**src/rtl/alu_extra_seq.sv**
```systemverilog
// Multi-cycle RV32I extra-ALU stage: ADD/SUB in one cycle, SLL/SRL/SRA through an
// iterative shifter moving STEP bits per cycle, with valid/ready handshakes on both sides.
module alu_extra_seq #(
   parameter int XLEN    = 32,
   parameter int SHAMT_W = 5,
   parameter int STEP    = 4
) (
   input  logic              clock,
   input  logic              reset_n,
   input  logic              in_valid,
   output logic              in_ready,
   input  logic [2:0]        funct3,
   input  logic              alt,
   input  logic [XLEN-1:0]   operand_a,
   input  logic [XLEN-1:0]   operand_b,
   output logic              out_valid,
   input  logic              out_ready,
   output logic [XLEN-1:0]   result,
   output logic              illegal
);

   typedef enum logic [1:0] {S_IDLE, S_SHIFT, S_DONE} state_e;
   typedef enum logic [1:0] {SH_LL, SH_RL, SH_RA} shop_e;

   localparam logic [SHAMT_W-1:0] STEP_K = SHAMT_W'(STEP);

   state_e               state_q, state_d;
   shop_e                shop_q, shop_d;
   logic [XLEN-1:0]      work_q, work_d;
   logic [SHAMT_W-1:0]   rem_q, rem_d;
   logic [XLEN-1:0]      result_q, result_d;
   logic                 illegal_q, illegal_d;

   logic [SHAMT_W-1:0]   shamt;
   logic [SHAMT_W-1:0]   step_k;
   logic [XLEN-1:0]      shifted;

   // Arithmetic shift keeps the MSB, so the original sign is refilled every step.
   function automatic logic [XLEN-1:0] shift_by(input logic [XLEN-1:0] v,
                                                input shop_e op,
                                                input logic [SHAMT_W-1:0] k);
      logic [XLEN-1:0] r;
      case (op)
         SH_LL:   r = v << k;
         SH_RL:   r = v >> k;
         default: r = $signed(v) >>> k;
      endcase
      return r;
   endfunction

   assign shamt   = operand_b[SHAMT_W-1:0];
   assign step_k  = (rem_q > STEP_K) ? STEP_K : rem_q;
   assign shifted = shift_by(work_q, shop_q, step_k);

   always_ff @(posedge clock or negedge reset_n) begin
      if (!reset_n) begin
         state_q   <= S_IDLE;
         shop_q    <= SH_LL;
         work_q    <= '0;
         rem_q     <= '0;
         result_q  <= '0;
         illegal_q <= 1'b0;
      end else begin
         state_q   <= state_d;
         shop_q    <= shop_d;
         work_q    <= work_d;
         rem_q     <= rem_d;
         result_q  <= result_d;
         illegal_q <= illegal_d;
      end
   end

   always_comb begin
      state_d   = state_q;
      shop_d    = shop_q;
      work_d    = work_q;
      rem_d     = rem_q;
      result_d  = result_q;
      illegal_d = illegal_q;
      case (state_q)
         S_IDLE: begin
            if (in_valid) begin
               case (funct3)
                  3'd0: begin
                     result_d  = alt ? (operand_a - operand_b) : (operand_a + operand_b);
                     illegal_d = 1'b0;
                     state_d   = S_DONE;
                  end
                  3'd1, 3'd5: begin
                     shop_d    = (funct3 == 3'd1) ? SH_LL : (alt ? SH_RA : SH_RL);
                     illegal_d = 1'b0;
                     if (shamt == '0) begin
                        result_d = operand_a;
                        state_d  = S_DONE;
                     end else begin
                        work_d  = operand_a;
                        rem_d   = shamt;
                        state_d = S_SHIFT;
                     end
                  end
                  default: begin
                     result_d  = '0;
                     illegal_d = 1'b1;
                     state_d   = S_DONE;
                  end
               endcase
            end
         end
         S_SHIFT: begin
            work_d = shifted;
            rem_d  = rem_q - step_k;
            if (rem_q == step_k) begin
               result_d = shifted;
               state_d  = S_DONE;
            end
         end
         S_DONE: begin
            if (out_ready) state_d = S_IDLE;
         end
         default: state_d = S_IDLE;
      endcase
   end

   always_comb begin
      in_ready  = (state_q == S_IDLE);
      out_valid = (state_q == S_DONE);
      result    = result_q;
      illegal   = illegal_q;
   end

endmodule

```
**config.mk**
```make
export PLATFORM = asap7
export DESIGN_NAME = alu_extra_seq
export DESIGN_NICKNAME = d
export VERILOG_FILES = /design/src/rtl/alu_extra_seq.sv
export SDC_FILE = /design/constraint.sdc
export NUM_CORES = 1
export LEC_CHECK = 0
export ABC_CLOCK_PERIOD_IN_PS = 541
export BUFFER_PORTS_ARGS = -buffer_cell BUFx2_ASAP7_75t_R
export CAP_MARGIN = 25
export CORE_AREA = 1 1 17.3 17.5
export CORNER = TC
export DETAILED_ROUTE_END_ITERATION = 8
export DIE_AREA = 0 0 18.3 18.5
export PLACE_DENSITY_LB_ADDON = 0.12
export SYNTH_ARGS = -nofsm -noshare
export SYNTH_HDL_FRONTEND = slang
export SYNTH_SLANG_ARGS = --single-unit
```
**constraint.sdc**
```tcl
# times in ps, capacitances in fF
create_clock -name clock -period 541 [get_ports clock]
set_clock_uncertainty 15 [all_clocks]
set_input_delay 27.05 -clock clock [delete_from_list [all_inputs] [get_ports clock]]
set_output_delay 27.05 -clock clock [all_outputs]
set_load 2 [all_outputs]
```
# Word-level counts from Yosys, hierarchy flattened
# Index checks and enable logic that the tools add are counted.
[op_classes]
n_addsub = 3
n_mul = 0
n_div = 0
n_lt_le_gt_ge = 1
eq_ne = 12
shift = 3
mux = 25
bitwise_logic = 0
n_reduce_logical = 12
[ops]
columns = ["operator", "count"]
rows = [
  ["32-bit one-hot mux with 2 select lines", 4],
  ["32-bit two-way mux", 7],
  ["32-bit adder", 1],
  ["32-bit by 5-bit << shifter with 32-bit output", 1],
  ["32-bit by 5-bit right shift with 32-bit output", 1],
  ["32-bit by 5-bit >>> shifter with 32-bit output", 1],
  ["32-bit subtractor", 1],
  ["5-bit two-way mux", 4],
  ["2-bit two-way mux", 7],
  ["5-bit one-hot mux with 2 select lines", 1],
  ["4-bit AND reduction", 2],
  ["2-bit inequality test (second input constant)", 3],
  ["2-bit one-hot mux with 3 select lines", 1],
  ["3-bit AND reduction", 2],
  ["5-bit equality test", 1],
  ["5-bit by 3-bit greater-than comparator with 1-bit output (second input constant)", 1],
  ["5-bit zero test", 1],
  ["5-bit subtractor", 1],
  ["2-bit by 1-bit equality test with 1-bit output (second input constant)", 2],
  ["2-bit zero test", 2],
  ["2-bit by 1-bit inequality test with 1-bit output (second input constant)", 2],
  ["3-bit by 1-bit equality test with 1-bit output (second input constant)", 1],
  ["3-bit equality test (second input constant)", 1],
  ["3-bit zero test", 1],
  ["other kinds (7)", 7],
]
[word_totals]
regBits = 74
latchBits = 0
ram_bits = 0
romBits = 0
input_bits = 72
output_inout_bits = 35
elab_cells = 62
n_memories = 0

# Logic depth before layout (Yosys ltp)
# Gate-level depths: netlist (run 1).
[logic_depth]
depth_word = 6
mapped_depth = 17
depth_no_buf = 14

# Least setup slack after synthesis (run 1)
# Ideal clock, no wire load.
[synth_timing]
path_kind = "in2reg"
from = "in alt"
to = "reg result_q[20], in the netlist result[20]"
setup_ps = 8.4
t_arrival_ps = 519.5
required_time_ps = 517.6
slack_ps = -1.9
path_stages = 17
n_path_buf = 3
path_cell_list = "BUFx2 > INVx1 > BUFx2 > BUFx2 > AND2x2 > XNOR2x2 > FAx1 > INVx1 > MAJx2 > MAJx2 > AO21x1 > AOI21x1 > AO21x1 > OA21x2 > XNOR2x2 > AO221x1 > OA21x2"
[synth_between]
elab_chain_cells = 4
[synth_lines]
columns = ["item", "line", "source"]
rows = [
  ["from (decl)", "13", "input logic alt,"],
  ["32-bit two-way mux", "85", "result_d = alt ? (operand_a - operand_b) : (operand_a + operand_b);"],
  ["32-bit one-hot mux with 2 select lines", "83", "case (funct3)"],
  ["32-bit two-way mux", "82", "if (in_valid) begin"],
  ["32-bit one-hot mux with 2 select lines", "80", "case (state_q)"],
  ["to (signal assigned)", "68", "result_q <= result_d;"],
  ["to (decl)", "31", "logic [XLEN-1:0] result_q, result_d;"],
]
# Every way passes these cells. The select of a mux whose other input is x is not followed.
# A chain may end at the register's enable or synchronous reset.

# Final worst setup path (run 1)
[layout_timing]
from = "in operand_b[4]"
to = "reg result_q[31], in the netlist result[31]"
[layout_between]
elab_chain_cells = 5
[layout_lines]
columns = ["item", "line", "source"]
rows = [
  ["from (decl)", "15", "input logic [XLEN-1:0] operand_b,"],
  ["32-bit adder or 32-bit subtractor (tied branches)", "85", ""],
  ["32-bit two-way mux", "85", ""],
  ["32-bit one-hot mux with 2 select lines", "83", ""],
  ["32-bit two-way mux", "82", ""],
  ["32-bit one-hot mux with 2 select lines", "80", ""],
]
# Several ways; a longest one is shown, not always the timed one. The select of a mux whose other input is x is not followed.

==> results.py, run 1 <==
metrics = {
    "power_and_ir_drop": {
        "power_switching_w": 0.000689,
        "p_leak_nw": 118,
        "ir_worst_vdd_mv": 5.75,
        "intPower_w": 0.000852,
        "clkPwrFrac": 0.078,
        "p_seq_frac": 0.251,
        "p_sw_frac": 0.447,
        "combPwrFrac": 0.670,
        "p_per_area_nw_per_um2": 9430,
    },
    "synthesis": {
        "synth_top_flop_cell": "DFFASRHQNx1",
        "ys_ff_latch": 74,
        "synth_top_area_cell": "DFFASRHQNx1",
        "synth_seq_area_share": 0.192,
        "yosysTopAreaCellShare": 0.192,
        "yosys_warnings": 1,
        "async_flop_share": 1.00,
        "syn_inst": 1251,
        "synth_top_cells_by_area": "DFFASRHQNx1 (19%), AO21x1 (9.0%), XNOR2x2 (6.0%)",
        "synth_area_per_cell_um2": 0.117,
        "synth.cell_area_um2": 146,
        "synth.distinct_cells": 45,
    },
    "finish": {
        "drive_above_1_share": 0.399,
        "final_cell_mix": "BUFx2 (160), AO21x1 (150), INVx1 (116)",
        "insertedDiodeCount": 0,
        "layout_commonest_cell": "BUFx2",
        "final_nets": 1514,
        "final_area_um2": 163,
        "area_delta_synth_final_pct": 11.6,
    },
    "sta": {
        "tightestPinTransition_ps": 151,
        "fin_setup_tns_ps": 0,
        "min_period_ps": 509,
        "fmax_ghz": 1.96,
        "period_share": 0.941,
        "final_hold_viol_count": 0,
        "slew_violations": 0,
        "setup_viol": 0,
        "grt_setup_unrepaired": "no",
        "max_slew_margin": 0.528,
    },
    "hold_path": {
        "hp-start": "operand_a[11]",
        "hold_path_class": "input pin to register",
    },
    "setup_path": {
        "setup.worst_path.end_class": "register",
        "cp_max_fo": 8,
        "regToRegStartpoint": "rem_q[2]",
        "startpoint_type": "input pin",
        "critPathLaunch": "operand_b[4]",
        "worstPathArrival_ps": 540,
        "worstSetupPathType": "input pin to register",
        "required_ps": 572,
    },
    "grt": {
        "first_global_vias": 11400,
        "grt_overflow": 0,
        "grt_pass1_wl_um": 6030,
        "grt_usage": 0.137,
        "grt_start_max_net_pins": 42,
    },
    "clock_network": {
        "cts_tree": "built",
        "cts_htree_levels": 3,
        "numCtsBuffers": 9,
        "root_buffer": "BUFx4",
        "clock_latency_ps": 67,
        "cts_resized": 0,
        "cts_setup_buffers": 0,
        "cts.sinks": 74,
        "path_clk_slew_ps": 23,
        "clk_path_buf_depth": 2,
    },
    "route": {
        "drtIter0Drc": 442,
        "m4_length_um": 543,
        "wl_um": 3960,
        "drtPass1Iterations": 4,
        "m2_length_um": 1430,
        "vias_per_cell": 8.41,
        "num_vias": 13200,
        "antenna_left": 0,
        "drc": 0,
        "wl_per_cell_um": 2.53,
        "wl_m3_um": 1880,
        "routed.top_layer": "M5",
    },
    "floorplanning": {
        "coreArea_um2": 263,
        "dieArea_um2": 339,
        "rows": 60,
        "die_h_um": 18.5,
        "die_w_um": 18.3,
        "ios": 107,
        "start_util": 0.556,
    },
    "flow_run": {
        "max_cap_viol_count": 0,
    },
    "placement": {
        "dp_hpwl_um": 3040,
        "place.gp.congestion": 0.606,
        "dpl-instance-area_um2": 157,
        "io_buffers": 106,
    },
    "outcome": {
        "outcome": "finished clean",
    },
}
[logic make-up (layout without fill, tap and decap cells)]
family                     Yosys count  in the layout  share of synthesized area
AOI/OAI and AO/OA                  447            447                      0.353
xor gates and xnor gates            83             83                     0.0912
adders and majority gates           27             27                     0.0247
buffers and inverters              215            337                     0.0864
DFF                                 74             74                      0.192
other                                1             74                   0.000299
and+or+nand+nor                    404            404                      0.252
[power groups by stage]
stage	Clock (W)	Combinational, W	Sequential, W
finish	0.000121	0.00103	0.000388
global route	0.000125	0.00107	0.000393
CTS	0.000121	0.00102	0.000385
detailed placement	0	0.00101	0.000390
global placement	0	0.00100	0.000389
floorplan	0	0.000881	0.000352
[Yosys cell counts, drive strengths merged (6+ instances only)]
cell	count
OA21	68
OR5	8
AO21	151
INV	117
XNOR2	56
NOR2	65
OAI21	17
OR2	16
AO221	50
AOI21	34
OA211	48
OA31	8
NAND2	57
DFFASRHQN	74
AND4	10
XOR2	27
OAI22	7
AO32	17
MAJ	26
AND2	94
AOI22	6
OR4	30
BUF	98
OR3	52
AOI211	12
AND3	60
AOI221	10
[layer usage]
metal	GRT usage	vias to the layer above
M2	0.344	7131
M7	0	-
M5	0.0279	0
M3	0.271	1115
M1	-	4816
M4	0.0257	103
M6	0	0
[through the flow]
step	setup WS, ps	utilization	hold WS, ps	power, W	std cells
6_report	32.0	0.620	3.78	0.00154	1566
5_1_grt	16.6	0.620	2.52	0.00159	1566
4_1_cts	36.8	0.620	0.157	0.00153	1565
3_5_place_dp	7.44	0.598	40.7	0.00140	1496
3_3_place_gp	12.8	0.597	40.9	0.00139	1495
2_1_floorplan	12.4	-	-9.11	0.00123	1324
[worst paths after layout]
path                              end  slack (ps)  cells after the start
max in group asynchronous  work_q[14]         450                      4
min reg2reg                 result[4]          44                      1
max reg2reg                result[25]          35                     10
min                        work_q[11]           4                      3
max                        result[31]          32                     17
min in group asynchronous  result[17]           7                      4
[worst max-delay path, cell delays in order]
cell and delay [ps]:
BUFx2 15, BUFx2 21, OR5x1 79, BUFx6f 35
NOR3x1 29, AOI221x1 55, OA211x2 54, AO21x1 27
AO31x2 21, AOI211x1 14, OA31x2 35, OAI21x1 14
XNOR2x1 24, OR3x1 29, BUFx2 20, AOI221x1 14
BUFx2 21
[final cells by class]
class / count / area [um2]
clock buffers: 13 / 1.68
well taps: 120 / 3.50
multi-input cells: 961 / 106
tie cells: 74 / 3.24
inverters: 117 / 5.13
repair buffers: 204 / 15.9
fillers: 1530 / 100
flip-flops and latches: 74 / 28.1
clock inverters: 3 / 0.219
[state kept, by name (all words and copies together) (netlist names)]
| signal | cells |
|---|---|
| state_q | 2 |
| rem_q | 5 |
| work_q | 32 |
| shop_q | 2 |
| result | 32 |
| illegal | 1 |
[what timing repair did]
| action | 4_1_cts | 5_1_grt |
|---|---|---|
| hold endpoints to repair | 71 | 1 |
| hold buffers | 53 | 1 |
| endpoints found under the setup margin | 0 | 0 |
Power figures use the tool's default switching activity.
==> inputs of run 2 (changes only) <==
CORE_AREA = 1 1 22.5 22.7   (was 1 1 17.3 17.5)
DIE_AREA = 0 0 23.5 23.7   (was 0 0 18.3 18.5)
==> results.py, run 2 (synthesis gave the netlist of run 1 again) <==
metrics = {
    "route": {
        "wl_um": 4600,
        "wl_per_cell_um": 2.92,
        "drtPass1Iterations": 4,
        "drtIter0Drc": 296,
        "antenna_left": 0,
        "num_vias": 12900,
        "drc": 0,
        "vias_per_cell": 8.15,
    },
    "finish": {
        "drive_above_1_share": 0.386,
        "fillers": 2412,
        "final_nets": 1484,
        "final_cell_mix": "AO21x1 (150), BUFx2 (129), INVx1 (116)",
        "layout_commonest_cell": "AO21x1",
        "insertedDiodeCount": 0,
        "area_delta_synth_final_pct": 11.3,
    },
    "floorplanning": {
        "rows": 80,
        "die_w_um": 23.5,
        "coreArea_um2": 463,
        "start_util": 0.316,
        "ios": 107,
        "dieArea_um2": 557,
        "die_h_um": 23.7,
    },
    "power_and_ir_drop": {
        "p_per_area_nw_per_um2": 9680,
        "p_leak_nw": 116,
        "ir_worst_vdd_mv": 2.47,
    },
    "flow_run": {
        "max_cap_viol_count": 0,
    },
    "setup_path": {
        "cp_max_fo": 9,
        "cp_num_buf_inv": 6,
        "startpoint_type": "input pin",
        "required_ps": 566,
        "cpMostUsedCell": "BUFx2",
        "setup.worst_path.end_class": "register",
        "path_cells": "BUFx2 -> BUFx2 -> OR5x1 -> BUFx3 -> OR4x1 -> BUFx3 -> OA31x2 -> XNOR2x2 -> XNOR2x2 -> AND2x2 -> AND3x1 -> AOI221x1 -> OAI21x1 -> XNOR2x1 -> OR3x1 -> BUFx2 -> AOI221x1 -> BUFx2",
        "crit_family": "simple AND/OR/NAND/NOR gates",
        "critPathMaxStageDelay_ps": 51,
        "ff2ff_setup_slack_ps": 49,
        "worstSetupPathType": "input pin to register",
        "worstPathArrival_ps": 522,
        "crit_slowest_cell": "OR5x1",
    },
    "clock_network": {
        "cts_setup_buffers": 0,
        "numCtsBuffers": 9,
        "cts.sinks": 74,
        "clock_latency_ps": 58,
        "cts_htree_levels": 3,
        "root_buffer": "BUFx8",
        "clk_path_buf_depth": 2,
        "path_clk_slew_ps": 19,
        "cts_tree": "built",
        "cts_resized": 0,
    },
    "sta": {
        "fin_setup_tns_ps": 0,
        "fmax_ghz": 2.01,
        "timing.hold.ws_ps": 1.89,
        "min_period_ps": 497,
        "max_slew_margin": 0.324,
        "slew_violations": 0,
        "setup_viol": 0,
        "period_share": 0.919,
        "grt_setup_unrepaired": "no",
        "tightestPinTransition_ps": 216,
        "final_hold_viol_count": 0,
    },
    "placement": {
        "io_buffers": 106,
        "place.gp.congestion": 0.568,
        "dp_hpwl_um": 3600,
    },
    "hold_path": {
        "hold_path_class": "input pin to register",
    },
    "grt": {
        "grt_overflow": 0,
        "first_global_vias": 11500,
        "grt_usage": 0.0972,
        "grt_pass1_wl_um": 6750,
        "grt_start_max_net_pins": 55,
    },
    "outcome": {
        "outcome": "finished clean",
    },
}
-- run 2: changes by cell type in the layout (fill, tap and decap cells not counted) --
cell          previous run  this run
INVx4                    0         1
INVx6                    0         1
CKINVDCx5p33             0         1
BUFx2                  160       129
BUFx3                   38        40
BUFx4                    9         0
INVx5                    0         2
INVx3                    3         1
BUFx10                   3         0
BUFx8                    2        10
-- run 2: per-stage QoR --
step	power, W	area, um2	cells	worst slack, ps	util
CTS	0.00157	163	1576	48.0	0.352
floorplan	0.00123	150	1324	12.4	-
global placement	0.00143	159	1537	13.2	0.343
global route	0.00163	163	1576	30.8	0.352
detailed placement	0.00143	159	1537	9.18	0.343
finish	0.00158	163	1576	44.1	0.352
-- run 2: worst paths after layout --
check                             startpoint          to  depth (start not counted)
max in group asynchronous            reset_n  result[15]                          4
worst min-delay path            operand_a[2]   work_q[2]                          3
worst max-delay path            operand_b[3]  result[31]                         18
worst min register to register    result[29]  result[29]                          1
min in group asynchronous            reset_n  result[30]                          4
worst max register to register      rem_q[1]  result[28]                         10
-- run 2: layout make-up --
class | instances | area (um2) | area share
multi-input cells | 961 | 106 | 0.648
clock inverters | 6 | 0.802 | 0.00492
clock buffers | 10 | 1.75 | 0.0107
flip-flops and latches | 74 | 28.1 | 0.172
repair buffers | 174 | 13.6 | 0.0837
inverters | 117 | 5.13 | 0.0315
tie cells | 74 | 3.24 | 0.0199
well taps | 160 | 4.67 | 0.0286
-- run 2: metal layers --
metal  global-route usage  routed length [um]
M7                      0                   0
M2                  0.235                1890
M4                 0.0177                 347
M6                      0                   0
M5                 0.0195                 105
M3                  0.199                2260
-- run 2: worst register-to-register path, stage delays in order, from the launching register on --
cell and delay, ps:
DFFASRHQNx1 102, INVx1 74, NAND2x1 69, OR2x2 37, OA21x2 21, OR3x1 15
OA211x2 28, NOR2x1 16, AOI211x1 45, AOI22x1 25, OA211x2 41
-- run 2: repair_timing --
item | 4_1_cts | 5_1_grt
setup endpoints to repair | 0 | 0
hold endpoints to repair | 40 | 0
hold buffers | 23 | 0
-- run 2: report_power, final --
group | leakage [nW] | switching (W) | internal [W]
Sequential | 12.9 | 0.000109 | 0.000280
Clock | 3.12 | 0.0000738 | 0.0000693
Combinational | 100 | 0.000533 | 0.000511
==> inputs of run 3 (changes only) <==
ABC_AREA = 1   (was default)
CORE_AREA = 1 1 23.6 23.8   (was 1 1 22.5 22.7)
DIE_AREA = 0 0 24.6 24.8   (was 0 0 23.5 23.7)
==> results.py, run 3 <==
metrics = {
    "outcome": {
        "outcome": "finished clean",
    },
    "finish": {
        "post-route-util": 0.347,
        "regArea_um2": 28.1,
        "final_nets": 1740,
        "area_delta_synth_final_pct": 10.4,
        "fillers": 2739,
        "drive_above_1_share": 0.239,
        "insertedDiodeCount": 0,
        "layout_commonest_cell": "INVx1",
        "final_cell_mix": "INVx1 (248), NOR2x1 (177), AO21x1 (138)",
        "multi_input_area_um2": 117,
    },
    "route": {
        "routed.top_layer": "M5",
        "drc": 0,
        "wl_m3_um": 2330,
        "antenna_left": 0,
        "num_vias": 13600,
        "m2_length_um": 2060,
        "m4_length_um": 278,
        "vias_per_cell": 7.37,
        "wl_per_cell_um": 2.59,
        "drtIter0Drc": 215,
        "drtPass1Iterations": 4,
        "wl_um": 4760,
    },
    "setup_path": {
        "timing.rr.end": "result[4]",
        "cp_max_fo": 26,
        "critPathMaxStageDelay_ps": 73,
        "reg2reg_depth": 11,
        "ff2ff_setup_slack_ps": 57,
        "crit_slowest_cell": "DFFASRHQNx1",
        "regToRegStartpoint": "rem_q[3]",
        "setup.worst_path.end_class": "register",
        "required_ps": 565,
        "worstSetupPathType": "register to register",
        "cp_num_buf_inv": 3,
        "startpoint_type": "register",
        "path_cells": "AND3x1 -> BUFx6f -> AND2x2 -> INVx1 -> NOR2x1 -> OR4x1 -> AO21x1 -> INVx1 -> AO21x1 -> OA21x2 -> OA22x2",
        "worstPathArrival_ps": 507,
        "crit_family": "simple AND/OR/NAND/NOR gates",
    },
    "clock_network": {
        "cts_htree_levels": 3,
        "cts_resized": 0,
        "numCtsBuffers": 9,
        "clock_latency_ps": 57,
        "cts_tree": "built",
        "cts.sinks": 74,
        "path_clk_slew_ps": 17,
        "clk_path_buf_depth": 2,
        "cts_setup_buffers": 0,
        "root_buffer": "BUFx8",
    },
    "floorplanning": {
        "rows": 84,
        "ios": 107,
        "coreArea_um2": 512,
        "die_w_um": 24.6,
        "start_util": 0.315,
        "dieArea_um2": 610,
        "die_h_um": 24.8,
    },
    "placement": {
        "io_buffers": 106,
        "dp_hpwl_um": 3930,
        "place.gp.congestion": 0.607,
    },
    "synthesis": {
        "yosys-top-cells-count": "INVx1 (248), NOR2x1 (177), AO21x1 (138)",
        "async_flop_share": 1.00,
        "synth_top_cells_by_area": "DFFASRHQNx1 (17%), NOR2x1 (9.6%), AOI21x1 (7.5%)",
        "ys_ff_latch": 74,
        "synth_seq_area_share": 0.174,
        "synth.cell_area_um2": 161,
        "yosysMostFrequentCell": "INVx1",
        "synth_area_per_cell_um2": 0.107,
        "yosysTopAreaCellShare": 0.174,
        "synth_top_flop_cell": "DFFASRHQNx1",
        "yosys_warnings": 1,
        "syn_inst": 1506,
        "synth.distinct_cells": 41,
        "synth_top_area_cell": "DFFASRHQNx1",
    },
    "sta": {
        "min_period_ps": 484,
        "slew_violations": 0,
        "max_slew_margin": 0.327,
        "fin_setup_tns_ps": 0,
        "tightestPinTransition_ps": 215,
        "final_hold_viol_count": 0,
        "grt_setup_unrepaired": "no",
        "setup_viol": 0,
        "fmax_ghz": 2.07,
        "period_share": 0.894,
    },
    "power_and_ir_drop": {
        "ir_worst_vdd_mv": 2.85,
        "p_per_area_nw_per_um2": 9340,
        "p_leak_nw": 124,
    },
    "grt": {
        "grt_pass1_wl_um": 7010,
        "grt_start_max_net_pins": 69,
        "first_global_vias": 12100,
        "grt_usage": 0.0929,
        "grt_overflow": 0,
    },
    "hold_path": {
        "hold_path_class": "input pin to async pin",
    },
    "flow_run": {
        "max_cap_viol_count": 0,
    },
}
run 3: changes by cell type in the layout (fill, tap and decap cells not counted), moves of 23 or more:
cell,change
XNOR2x2,-51
AOI21x1,+70
NOR2x1,+112
INVx1,+132
OAI21x1,+75
OA211x2,-33
AOI22x1,+29
NAND2x1,+80
AO221x1,-23
OR4x1,-28
run 3: what timing repair did:
action                                  CTS  global route
hold buffers                             14             0
endpoints found under the setup margin    0             0
endpoints found under the hold margin    30             0
run 3: how the worst max path moves through the flow:
stage,cells after the start,end,from
2_1_floorplan,18,result[30],operand_b[0]
3_3_place_gp,18,result[28],operand_b[1]
3_5_place_dp,19,result[31],operand_b[1]
4_1_cts,11,result[4],rem_q[3]
5_1_grt,11,result[4],rem_q[3]
6_report,11,result[4],rem_q[3]
run 3: where the power goes:
| group | switching, W | internal (W) | leakage (nW) |
|---|---|---|---|
| Clock | 0.0000675 | 0.0000820 | 3.46 |
| Sequential | 0.0000713 | 0.000283 | 13.0 |
| Combinational | 0.000658 | 0.000497 | 108 |
run 3: kinds of logic (layout without fill, tap and decap cells):
family / Yosys count / count (layout) / share of synthesized area
AO/OA/AOI/OAI: 500 / 500 / 0.348
AND/OR/NAND/NOR: 563 / 563 / 0.330
XOR/XNOR: 42 / 42 / 0.0419
adder cells (fa/ha/maj): 6 / 6 / 0.00534
other: 1 / 74 / 0.000272
flip-flops: 74 / 74 / 0.174
buffers and inverters: 320 / 413 / 0.101
run 3: cell type report:
type,count,area share
inverters,254,0.0631
clock inverters,4,0.00213
clock buffers,12,0.0121
repair buffers,143,0.0622
well taps,168,0.0276
multi-input cells,1111,0.657
tie cells,74,0.0182
flip-flops and latches,74,0.158
run 3: metal layers:
layer  vias to the layer above  GRT usage
M7                           -          0
M6                           0          0
M5                           0     0.0144
M4                          93     0.0130
M3                         585      0.190
M2                        7655      0.231
M1                        5236          -
run 3: tightest hold or removal path, delay by kind of cell:
family | cells | cell delay (ps)
buffers and inverters | 3 | 79
run 3: stage by stage:
step           total power, W  area, um2  hold WS, ps  setup WS [ps]  cells
3_3_place_gp          0.00151        174         27.5           42.2   1810
2_1_floorplan         0.00131        164        -9.11            102   1579
6_report              0.00166        178       0.0242           57.5   1840
3_5_place_dp          0.00151        174         27.6           37.4   1810
4_1_cts               0.00166        178        0.541           68.9   1840
5_1_grt               0.00173        178         1.28           45.0   1840
